$ cat src/rtl/spi_cmd_regs.sv
// SPI-written config/command registers with an acquisition control FSM.
// Tracks sticky status flags and a saturating count of accepted writes.
module spi_cmd_regs #(
    parameter int unsigned TIMEOUT_CYC = 255
) (
    input  logic       iclk,
    input  logic       rstn,
    input  logic       wr_strobe,
    input  logic [7:0] wr_addr,
    input  logic [7:0] wr_data,
    input  logic       done,
    output logic [7:0] cfg_reg1,
    output logic [7:0] cfg_reg2,
    output logic       cmd_start,
    output logic       cmd_clear,
    output logic       busy,
    output logic [7:0] status_reg,
    output logic [7:0] wr_count
);

    typedef enum logic [1:0] {
        IDLE,
        BUSY,
        DONE
    } state_t;

    state_t     state, state_nxt;
    logic [7:0] cnt, cnt_nxt, cnt_inc;
    logic       done_flag, done_flag_nxt;
    logic       timeout, timeout_nxt;
    logic       overrun, overrun_nxt;
    logic       bad_addr, bad_addr_nxt;
    logic       start_nxt, clear_nxt;
    logic       addr_ok, cmd_wr, start_req, clr_req;

    assign addr_ok   = (wr_addr >= 8'd1) && (wr_addr <= 8'd3);
    assign cmd_wr    = wr_strobe && (wr_addr == 8'd3);
    assign start_req = cmd_wr && wr_data[0];
    assign clr_req   = cmd_wr && wr_data[1];
    assign cnt_inc   = cnt + 8'd1;

    always_comb begin
        state_nxt     = state;
        cnt_nxt       = cnt;
        done_flag_nxt = done_flag;
        timeout_nxt   = timeout;
        overrun_nxt   = overrun;
        bad_addr_nxt  = bad_addr;
        start_nxt     = 1'b0;
        clear_nxt     = 1'b0;
        if (clr_req) begin
            // CLEAR overrides everything, including a START in the same byte
            clear_nxt     = 1'b1;
            state_nxt     = IDLE;
            cnt_nxt       = 8'd0;
            done_flag_nxt = 1'b0;
            timeout_nxt   = 1'b0;
            overrun_nxt   = 1'b0;
            bad_addr_nxt  = 1'b0;
        end else begin
            unique case (state)
                IDLE: begin
                    if (start_req) begin
                        start_nxt = 1'b1;
                        state_nxt = BUSY;
                        cnt_nxt   = 8'd0;
                    end
                end
                BUSY: begin
                    cnt_nxt = cnt_inc;
                    if (done) begin
                        state_nxt     = DONE;
                        done_flag_nxt = 1'b1;
                    end else if (cnt_inc == 8'(TIMEOUT_CYC)) begin
                        state_nxt   = IDLE;
                        timeout_nxt = 1'b1;
                        cnt_nxt     = 8'd0;
                    end
                    if (start_req) overrun_nxt = 1'b1;
                end
                DONE: begin
                    state_nxt = IDLE;
                    if (start_req) overrun_nxt = 1'b1;
                end
                default: state_nxt = IDLE;
            endcase
            if (wr_strobe && !addr_ok) bad_addr_nxt = 1'b1;
        end
    end

    always_ff @(posedge iclk or negedge rstn) begin
        if (!rstn) begin
            state     <= IDLE;
            cnt       <= 8'd0;
            done_flag <= 1'b0;
            timeout   <= 1'b0;
            overrun   <= 1'b0;
            bad_addr  <= 1'b0;
            cmd_start <= 1'b0;
            cmd_clear <= 1'b0;
        end else begin
            state     <= state_nxt;
            cnt       <= cnt_nxt;
            done_flag <= done_flag_nxt;
            timeout   <= timeout_nxt;
            overrun   <= overrun_nxt;
            bad_addr  <= bad_addr_nxt;
            cmd_start <= start_nxt;
            cmd_clear <= clear_nxt;
        end
    end

    always_ff @(posedge iclk or negedge rstn) begin
        if (!rstn) begin
            cfg_reg1 <= 8'd0;
            cfg_reg2 <= 8'd0;
            wr_count <= 8'd0;
        end else if (wr_strobe) begin
            if (wr_addr == 8'd1) cfg_reg1 <= wr_data;
            if (wr_addr == 8'd2) cfg_reg2 <= wr_data;
            if (addr_ok && wr_count != 8'hFF) wr_count <= wr_count + 8'd1;
        end
    end

    assign busy       = (state == BUSY);
    assign status_reg = {3'b000, bad_addr, overrun, timeout, done_flag, busy};

endmodule

$ cat config.mk
export PLATFORM = asap7
export DESIGN_NAME = spi_cmd_regs
export DESIGN_NICKNAME = d
export VERILOG_FILES = /design/src/rtl/spi_cmd_regs.sv
export SDC_FILE = /design/constraint.sdc
export NUM_CORES = 1
export LEC_CHECK = 0
export ABC_AREA = 0
export BUFFER_PORTS_ARGS = -buffer_cell BUFx2_ASAP7_75t_R
export CAP_MARGIN = 10
export CORE_UTILIZATION = 54
export CORNER = TC
export CTS_CLUSTER_DIAMETER = 40
export CTS_CLUSTER_SIZE = 20
export DETAILED_ROUTE_END_ITERATION = 16
export GPL_ROUTABILITY_DRIVEN = 0
export GPL_TIMING_DRIVEN = 1
export PLACE_DENSITY = 0.81
export SLEW_MARGIN = 25
export SYNTH_ARGS = -nofsm -noshare
export SYNTH_HDL_FRONTEND = slang
export SYNTH_SLANG_ARGS = --single-unit
$ cat constraint.sdc
# times in ps, capacitances in fF
create_clock -name iclk -period 315 [get_ports iclk]
set_clock_uncertainty 15 [all_clocks]
set_input_delay 47.25 -clock iclk [delete_from_list [all_inputs] [get_ports iclk]]
set_output_delay 47.25 -clock iclk [all_outputs]
set_load 0.5 [all_outputs]
$ cat asap7_excerpts/config.mk
# Some lines of asap7/config.mk
# A value set with ?= is a default, which the design's own settings replace.
export DONT_USE_CELLS          = *x1p*_ASAP7* *xp*_ASAP7*
export DONT_USE_CELLS          += SDF* ICG*
export PLACE_DENSITY ?= 0.60
export MIN_ROUTING_LAYER       ?= M2
export MIN_CLK_ROUTING_LAYER   ?= M4
export MAX_ROUTING_LAYER       ?= M7
$ cat asap7_excerpts/tech.lef
# Some lines of asap7/lef/asap7_tech_1x_201209.lef
LAYER M1
  TYPE ROUTING ;
  DIRECTION VERTICAL ;
  PITCH 0.036 ;
  WIDTH 0.018 ;
END M1
LAYER M2
  TYPE ROUTING ;
  DIRECTION HORIZONTAL ;
  WIDTH 0.018 ;
  PITCH 0.045 0.036 ;
END M2
LAYER M3
  TYPE ROUTING ;
  DIRECTION VERTICAL ;
  PITCH 0.036 ;
  WIDTH 0.018 ;
END M3
LAYER M4
  TYPE ROUTING ;
  DIRECTION HORIZONTAL ;
  PITCH 0.048 ;
  WIDTH 0.024 ;
END M4
LAYER M5
  TYPE ROUTING ;
  DIRECTION VERTICAL ;
  PITCH 0.048 ;
  WIDTH 0.024 ;
END M5
LAYER M6
  TYPE ROUTING ;
  DIRECTION HORIZONTAL ;
  PITCH 0.064 ;
  WIDTH 0.032 ;
END M6
LAYER M7
  TYPE ROUTING ;
  DIRECTION VERTICAL ;
  PITCH 0.064 ;
  WIDTH 0.032 ;
  TYPE ROUTING ;
  DIRECTION VERTICAL ;
END M7
# Some lines of asap7/lef/asap7sc7p5t_28_R_1x_220121a.lef
SITE asap7sc7p5t
  CLASS CORE ;
  SIZE 0.054 BY 0.270 ;
END asap7sc7p5t
$ cat asap7_excerpts/setRC.tcl
# Some lines of asap7/setRC.tcl
# Resistance in kohm and capacitance in fF, per um of wire. Final timing uses extracted values instead.
set_layer_rc -layer M2 -resistance 4.62311E-02 -capacitance 1.84542E-01
set_layer_rc -layer M3 -resistance 3.63251E-02 -capacitance 1.53955E-01
set_layer_rc -layer M4 -resistance 2.03083E-02 -capacitance 1.89434E-01
set_layer_rc -layer M5 -resistance 1.93005E-02 -capacitance 1.71593E-01
set_layer_rc -layer M6 -resistance 1.18619E-02 -capacitance 1.76146E-01
set_layer_rc -layer M7 -resistance 1.25311E-02 -capacitance 1.47030E-01
set_wire_rc -signal -resistance 3.23151E-02 -capacitance 1.73323E-01
set_wire_rc -clock -resistance 5.13971E-02 -capacitance 1.44549E-01
$ cat asap7_excerpts/cells.lib
/* Parts of the Liberty data used for synthesis and timing (excerpt, values as in the source). It
   holds, for a selection of cell families, the type with the most instances after synthesis. It
   also covers part of the worst setup path after synthesis. Delay tables are given for some arcs of
   that path, cut to the rows and columns near its slews and loads. All files have the units and
   conditions of the first. Everything else is left out. */
/* asap7/lib/NLDM/asap7sc7p5t_AO_RVT_TT_nldm_211120.lib.gz */
library (asap7sc7p5t_AO_RVT_TT_nldm_211120) {
  delay_model : table_lookup;
  capacitive_load_unit (1,ff);
  leakage_power_unit : "1pW";
  time_unit : "1ps";
  voltage_unit : "1V";
  nom_temperature : 25;
  nom_voltage : 0.7;
  operating_conditions (PVT_0P7V_25C) {
    process : 1;
    temperature : 25;
    voltage : 0.7;
  }
  lu_table_template (delay_template_7x7_x1) {
    variable_1 : input_net_transition;
    variable_2 : total_output_net_capacitance;
  }
  cell (AOI21x1_ASAP7_75t_R) {
    area : 0.11664;
    pin (Y) {
      direction : output;
      function : "(!A1 * !B) + (!A2 * !B)";
      max_capacitance : 23.04;
      timing () {
        related_pin : "A2";
        timing_sense : negative_unate;
        timing_type : combinational;
        cell_rise (delay_template_7x7_x1) {
          index_1 ("10, 20, 40");
          index_2 ("0.36, 0.72, 1.44");
          values ( \
            "10.205, 11.6247, 14.4887", \
            "12.4691, 14.1163, 17.1697", \
            "15.6743, 17.6764, 21.3561" \
          );
        }
      }
    }
    pin (A1) {
      direction : input;
      capacitance : 1.11252;
    }
    pin (A2) {
      direction : input;
      capacitance : 0.963289;
    }
    pin (B) {
      direction : input;
      capacitance : 1.13437;
    }
  }
}
/* asap7/lib/NLDM/asap7sc7p5t_INVBUF_RVT_TT_nldm_220122.lib.gz */
library (asap7sc7p5t_INVBUF_RVT_TT_nldm_211120) {
  lu_table_template (delay_template_7x7_x1) {
    variable_1 : input_net_transition;
    variable_2 : total_output_net_capacitance;
  }
  cell (BUFx3_ASAP7_75t_R) {
    area : 0.08748;
    pin (Y) {
      direction : output;
      function : "A";
      max_capacitance : 92.16;
      timing () {
        related_pin : "A";
        timing_sense : positive_unate;
        timing_type : combinational;
        cell_fall (delay_template_7x7_x1) {
          index_1 ("5, 10, 20");
          index_2 ("2.88, 5.76, 11.52, 23.04");
          values ( \
            "18.8667, 22.6254, 29.2754, 41.9648", \
            "20.5664, 24.3236, 30.9962, 43.6936", \
            "24.2364, 27.9728, 34.4761, 47.1618" \
          );
        }
      }
    }
    pin (A) {
      direction : input;
      capacitance : 0.62959;
    }
  }
  cell (INVx1_ASAP7_75t_R) {
    area : 0.04374;
    leakage_power () {
      value : 51.1588;
    }
    pin (Y) {
      direction : output;
      function : "!A";
      max_capacitance : 46.08;
    }
    pin (A) {
      direction : input;
      capacitance : 0.619928;
    }
  }
}
/* asap7/lib/NLDM/asap7sc7p5t_OA_RVT_TT_nldm_211120.lib.gz */
library (asap7sc7p5t_OA_RVT_TT_nldm_211120) {
  cell (OA21x2_ASAP7_75t_R) {
    area : 0.10206;
    leakage_power () {
      value : 177.822;
    }
    pin (Y) {
      direction : output;
      function : "(A1 * B) + (A2 * B)";
      max_capacitance : 92.16;
    }
    pin (A1) {
      direction : input;
      capacitance : 0.554684;
    }
    pin (A2) {
      direction : input;
      capacitance : 0.584891;
    }
    pin (B) {
      direction : input;
      capacitance : 0.572654;
    }
  }
}
/* asap7/lib/NLDM/asap7sc7p5t_SEQ_RVT_TT_nldm_220123.lib */
library (asap7sc7p5t_SEQ_RVT_TT_nldm_220123) {
  cell (DFFASRHQNx1_ASAP7_75t_R) {
    area : 0.37908;
    leakage_power () {
      value : 288.555;
    }
    pin (QN) {
      direction : output;
      function : "IQN";
      max_capacitance : 46.08;
    }
    pin (CLK) {
      direction : input;
      capacitance : 0.462899;
    }
    pin (D) {
      direction : input;
      capacitance : 0.561679;
    }
    pin (RESETN) {
      direction : input;
      capacitance : 0.73979;
    }
    pin (SETN) {
      direction : input;
      capacitance : 1.07945;
    }
    ff (IQN,IQNN) {
      clear : "!SETN";
      clocked_on : "CLK";
      next_state : "!D";
      preset : "!RESETN";
    }
  }
}
/* asap7/lib/NLDM/asap7sc7p5t_SIMPLE_RVT_TT_nldm_211120.lib.gz */
library (asap7sc7p5t_SIMPLE_RVT_TT_nldm_211120) {
  lu_table_template (delay_template_7x7_x1) {
    variable_1 : input_net_transition;
    variable_2 : total_output_net_capacitance;
  }
  cell (AND3x1_ASAP7_75t_R) {
    area : 0.08748;
    pin (Y) {
      direction : output;
      function : "(A * B * C)";
      max_capacitance : 46.08;
      timing () {
        related_pin : "B";
        timing_sense : positive_unate;
        timing_type : combinational;
        cell_fall (delay_template_7x7_x1) {
          index_1 ("20, 40");
          index_2 ("0.72, 1.44");
          values ( \
            "19.7583, 22.4385", \
            "24.8667, 27.6454" \
          );
        }
      }
    }
    pin (A) {
      direction : input;
      capacitance : 0.589755;
    }
    pin (B) {
      direction : input;
      capacitance : 0.553015;
    }
    pin (C) {
      direction : input;
      capacitance : 0.55229;
    }
  }
  cell (NAND2x1_ASAP7_75t_R) {
    area : 0.08748;
    leakage_power () {
      value : 91.2355;
    }
    pin (Y) {
      direction : output;
      function : "(!A) + (!B)";
      max_capacitance : 46.08;
    }
    pin (A) {
      direction : input;
      capacitance : 0.990183;
    }
    pin (B) {
      direction : input;
      capacitance : 0.990331;
    }
  }
  cell (OR4x1_ASAP7_75t_R) {
    area : 0.10206;
    pin (Y) {
      direction : output;
      function : "(A) + (B) + (C) + (D)";
      max_capacitance : 46.08;
      timing () {
        related_pin : "D";
        timing_sense : positive_unate;
        timing_type : combinational;
        cell_fall (delay_template_7x7_x1) {
          index_1 ("5, 10, 20");
          index_2 ("0.72, 1.44, 2.88, 5.76");
          values ( \
            "36.674, 40.7448, 47.3437, 58.3922", \
            "37.6846, 41.7428, 48.3407, 59.393", \
            "39.549, 43.6281, 50.2253, 61.2706" \
          );
        }
      }
    }
    pin (A) {
      direction : input;
      capacitance : 0.596175;
    }
    pin (B) {
      direction : input;
      capacitance : 0.551855;
    }
    pin (C) {
      direction : input;
      capacitance : 0.547777;
    }
    pin (D) {
      direction : input;
      capacitance : 0.567232;
    }
  }
  cell (OR5x1_ASAP7_75t_R) {
    area : 0.11664;
    pin (Y) {
      direction : output;
      function : "(A) + (B) + (C) + (D) + (E)";
      max_capacitance : 46.08;
      timing () {
        related_pin : "C";
        timing_sense : positive_unate;
        timing_type : combinational;
        cell_fall (delay_template_7x7_x1) {
          index_1 ("20, 40");
          index_2 ("1.44, 2.88");
          values ( \
            "50.6988, 57.9767", \
            "54.5835, 61.8386" \
          );
        }
      }
    }
    pin (A) {
      direction : input;
      capacitance : 0.516661;
    }
    pin (B) {
      direction : input;
      capacitance : 0.469667;
    }
    pin (C) {
      direction : input;
      capacitance : 0.468006;
    }
    pin (D) {
      direction : input;
      capacitance : 0.468636;
    }
    pin (E) {
      direction : input;
      capacitance : 0.505944;
    }
  }
}
; Word-level counts from Yosys, hierarchy flattened
; Cells that the tools add are included.
[totals]
wordCells = 75
output_inout_bits = 35
in_bits = 20
regBits = 40
[op_classes]
add_sub_neg = 2
reduce_logical = 24
muxes = 26
n_eq_ne = 10
n_lt_le_gt_ge = 2
[op_table]
columns = operator, n
row1 = $mux W8, 4
row2 = $add A8 B1 Y8 const B, 2
row3 = $eq A8 B2 Y1 const B, 2
row4 = $mux W1, 16
row5 = $pmux W8 S2, 1
row6 = $reduce_and A2 Y1, 7
row7 = $reduce_bool A2 Y1, 6
row8 = $eq A8 B1 Y1 const B, 1
row9 = $eq A8 B8 Y1 const B, 1
row10 = $ge A8 B1 Y1 const B, 1
row11 = $le A8 B2 Y1 const B, 1
row12 = $mux W2, 4
row13 = $ne A8 B8 Y1 const B, 1
row14 = $logic_and A1 B1 Y1, 6
row15 = $ne A4 B2 Y1 const B, 1
row16 = $pmux W2 S2, 1
row17 = $ne A3 B3 Y1 const B, 1
row18 = $reduce_and A3 Y1, 1
row19 = $reduce_bool A3 Y1, 1
row20 = $eq A2 B1 Y1 const B, 1
row21 = $eq A2 B2 Y1 const B, 1
row22 = $logic_not A2 Y1, 1
row23 = $ne A2 B1 Y1 const B, 1
row24 = $reduce_or A2 Y1, 1
row25 = $logic_not A1 Y1, 1

; Depth between registers and ports, before layout
[logic_depth]
ltp_word = 6
depth_mapped = 7

; Worst setup path before layout
; Ideal clock, no wire load.
[synth_path]
kind = input to register
startpoint = in wr_addr[5]
endpoint = reg cnt[3]
path_slack_ps = 25.8
t_arrival_ps = 249.5
stages = 6
cell_sequence = OR4x1 -> OR5x1 -> AND3x1 -> BUFx3 -> OR4x1 -> AOI21x1
[synth_via]
elab_chain_cells = 5
elab_cells_between_ends = 8
[synth_lines]
columns = item, line_no
row1 = from (decl), 9  ; input logic [7:0] wr_addr,
row2 = $eq A8 B2 Y1 (*), 37  ; assign cmd_wr = wr_strobe && (wr_addr == 8'd3);
row3 = $logic_and A1 B1 Y1 (*), 37
row4 = $logic_and A1 B1 Y1 (on tied branches), "38, 39"
row5 = $ne A3 B3 Y1 (no source line) or $reduce_bool A3 Y1 (tied branches), --
row6 = $reduce_and A2 Y1 (no source line), --
row7 = to (signal assigned), 103  ; cnt <= cnt_nxt;
row8 = to (decl), 28  ; logic [7:0] cnt, cnt_nxt, cnt_inc;
; Every way passes the cells marked *; elsewhere a longest branch is shown, timed or not.
; A chain may end at the register's enable or synchronous reset.

; Worst setup path in the final report
[layout_path]
startpoint = reg cnt[0]
endpoint = reg cnt[7]
[layout_via]
elab_chain_cells = 6
[layout_lines]
columns = item, line_no
row1 = $add A8 B1 Y8 (*), 40  ; assign cnt_inc = cnt + 8'd1;
row2 = $eq A8 B8 Y1, 74  ; end else if (cnt_inc == 8'(TIMEOUT_CYC)) begin
row3 = $mux W8, 74
row4 = $mux W8 (*), 71  ; if (done) begin
row5 = $pmux W8 S2 (*), 61  ; unique case (state)
row6 = $mux W8 (*), 51  ; if (clr_req) begin
; Marked as above.

; Cells and area after synthesis, for the excerpt's cell types
[synth_cell_usage]
columns = cell_type, n, total_area_um2
row1 = INVx1, 48, 2.100
row2 = DFFASRHQNx1, 40, 15.163
row3 = NAND2x1, 18, 1.575
row4 = OA21x2, 17, 1.735
row5 = OR4x1, 11, 1.123
row6 = AND3x1, 6, 0.525
row7 = OR5x1, 4, 0.467
row8 = AOI21x1, 3, 0.350
row9 = BUFx3, 2, 0.175
row10 = types not in the excerpt (19), 66, 6.605
row11 = all cells, 215, 29.816

; Cell delays on the worst setup path before layout
; Ideal clock, no wire load.
[synth_path_start]
kind = input to register
port_arrival_ps = 47.2
[synth_arcs]
columns = cell_type, pins, edges, input_transition_ps, load_fF, arc_delay_ps, out_arrival_ps
row1 = OR4x1, D to Y, fall to fall, 0.0, 3.20, 47.6, 94.8
row2 = OR5x1, C to Y, fall to fall, 30.8, 2.16, 56.4, 151.2
row3 = AND3x1, B to Y, fall to fall, 26.6, 0.63, 21.1, 172.3
row4 = BUFx3, A to Y, fall to fall, 8.1, 6.11, 24.1, 196.4
row5 = OR4x1, D to Y, fall to fall, 18.2, 0.96, 40.6, 237.0
row6 = AOI21x1, A2 to Y, fall to rise, 16.2, 0.56, 12.5, 249.5
[synth_capture]
t_arrival_ps = 249.5
required_ps = 275.3
path_slack_ps = 25.8

==> out/results.ini <==
[synthesis]
yosys_warnings = 1
synth_flop_cell = DFFASRHQNx1
synth_cells = 215
synth_area_per_cell_um2 = 0.139
synth.ff_latch_count = 40
syn_area_um2 = 29.8
ys_seq_area_share_pct = 50.9
synthDistinctLibCells = 28
async_flop_share_pct = 100

[drt]
via_count = 2105
first_pass_iters = 4
totalWireLength_um = 500
wl_per_cell_um = 1.35
viasPerCell = 5.67
post-route-drc-count = 0
drt_iter0_markers = 33
antenna_left = 0

[timing]
slew_headroom_pct = 46.9
hold_viol = 0
tightest_slew_ps = 170
fin_crit_sh_pct = 92.6
layout_min_cycle_time_ps = 292
slew_violations = 0
fin_ws_ps = 23.3
fmax_ghz = 3.43
rsz0062_at_grt = no
setup_viol = 0
setup_tns_ps = 0

[die]
die-area_um2 = 88.9
fp.dieW_um = 9.43
die_y_um = 9.43
io-pin-count = 55
design.core.area_um2 = 53.9
start_util_pct = 55.3
std_cell_rows = 27

[clock_network]
cts_tree = done
cts.path.max_buffers = 2
clock-sinks = 40
cts_setup_buffers = 0
cts_buffers = 5
h-tree-depth = 2
cts_root_buf = BUFx2
clkTransAtPathRegs_ps = 38
clk_latency_ps = 54

[flow_run]
drv_cap = 0

[layout]
instances_no_fill = 371
area_growth_pct = 26.8
finalNetCount = 336
num_antenna_cells = 0
fillers = 307
drive_above_1_share_pct = 34.1
final_core_util_pct = 70.1

[power]
p_leak_uw = 0.0305
fin_total_pwr_uw = 229
powerDensity_nw_per_um2 = 6070
vdd_drop_max_mv = 1.97

[worst_setup_path]
critPathMaxFanout = 10
required_ps = 342
cp.arrival_ps = 319
critPathKind = register to register
crit_path_end_kind = register
startpoint_type = register

[placed_design]
dp_slack_ps = 13.4
dpl.hpwl_um = 379
placed_cells = 354
io_buffers = 51

[global_routing]
grt_remaining_overflow = 0
grt_use_total_pct = 7.22
grt_max_degree = 41
grt_pass1_wl_um = 836
grt_pass1_vias = 1981

[hold_path]
hp-class = input pin to asynchronous set/reset pin

[run_status]
status = finished, final reports clean

## through the flow
step | hold WS [ps] | area, µm²
detailed placement | 46.1 | 36.4
global placement | 46.1 | 36.4
finish | 5.12 | 37.8
floorplan | 11.1 | 31.6
global route | 6.34 | 37.8
CTS | 7.11 | 37.8
## cell usage after synthesis, types with 2 or more instances
cell type / instances / area share [%]
AND2x2: 4 / 1.2
AND3x1: 6 / 1.8
AND4x1: 2 / 0.68
AO21x1: 12 / 3.5
AOI21x1: 3 / 1.2
BUFx2: 10 / 2.4
BUFx3: 2 / 0.59
BUFx6f: 2 / 0.98
DFFASRHQNx1: 40 / 51
INVx1: 48 / 7.0
NAND2x1: 18 / 5.3
NOR2x1: 6 / 1.8
OA21x2: 17 / 5.8
OAI21x1: 2 / 0.78
OR2x2: 4 / 1.2
OR3x1: 9 / 2.6
OR4x1: 11 / 3.8
OR5x1: 4 / 1.6
XNOR2x2: 6 / 3.2
## where the power goes
part / internal (µW) / switching (µW) / leakage [µW] / total [µW]
logic: 15.2 / 16.5 / 0.0229 / 31.7
clock network: 32.3 / 51.1 / 0.000827 / 83.5
registers: 110 / 4.12 / 0.00680 / 114
## state kept, by name (all words and copies together), names as in the netlist, 2 cells and up
| name | count |
|---|---|
| cfg_reg1 | 8 |
| cfg_reg2 | 8 |
| cnt | 8 |
| state | 2 |
| wr_count | 8 |
## metal layers
layer | wire, µm | track usage, % | vias up
M1 | - | - | 834
M2 | 192 | 16.1 | 1124
M3 | 226 | 13.3 | 113
M4 | 50 | 2.79 | 34
M5 | 31 | 3.41 | 0
M6 | 0 | 0 | 0
M7 | 0 | 0 | -
## path summary, 6_finish.rpt
path / from / endpoint / slack (ps) / depth (start not counted)
worst max-delay path: cnt[0]$_DFFE_PN0P_ / cnt[7]$_DFFE_PN0P_ / 23 / 6
worst min-delay path: rstn / cnt[7]$_DFFE_PN0P_ / 5 / 1
worst max register to register: cnt[0]$_DFFE_PN0P_ / cnt[7]$_DFFE_PN0P_ / 23 / 6
worst min register to register: wr_count[7]$_DFFE_PN0P_ / wr_count[7]$_DFFE_PN0P_ / 44 / 1
max in group asynchronous: rstn / cnt[3]$_DFFE_PN0P_ / 244 / 1
min in group iclk: done / state[1]$_DFFE_PN0P_ / 9 / 3
## cell families after synthesis
kind of cell	count (synthesis)	synth area share (%)
AOI/OAI and AO/OA	36	12.2
xor gates and xnor gates	8	4.35
buffers and inverters	62	11.1
DFF	40	50.9
other	2	0.293
and+or+nand+nor	67	21.3
## timing repair
| item | in CTS | in global routing |
|---|---|---|
| hold buffers | 9 | 0 |
| endpoints found under the hold margin | 15 | 0 |
| gates resized for setup | 0 | 0 |
| setup endpoints to repair | 0 | 0 |
## worst max-delay path: stages, from the launching register on
cell         delay [ps]
DFFASRHQNx1          85
INVx1                33
OR5x1                33
AND3x1               32
BUFx3                32
AND4x1               33
AO21x1               17
## cells in the final DEF (no fill, tap or decap), types with 9 or more instances in the layout
master,count
DFFASRHQNx1,40
AO21x1,12
OA21x2,17
INVx1,48
TIEHIx1,40
OR3x1,9
OR4x1,11
BUFx2,65
NAND2x1,18
## final cells by class
cell class	count	area, µm²	share of cell area [%]
flip-flops and latches	40	15.2	40.1
multi-input cells	111	11.3	29.8
repair buffers	67	5.10	13.5
inverters	48	2.10	5.55
tie cells	43	1.88	4.97
well taps	54	1.57	4.16
clock buffers	6	0.569	1.50
clock inverters	2	0.160	0.424
(Power assumes the default switching activity.)
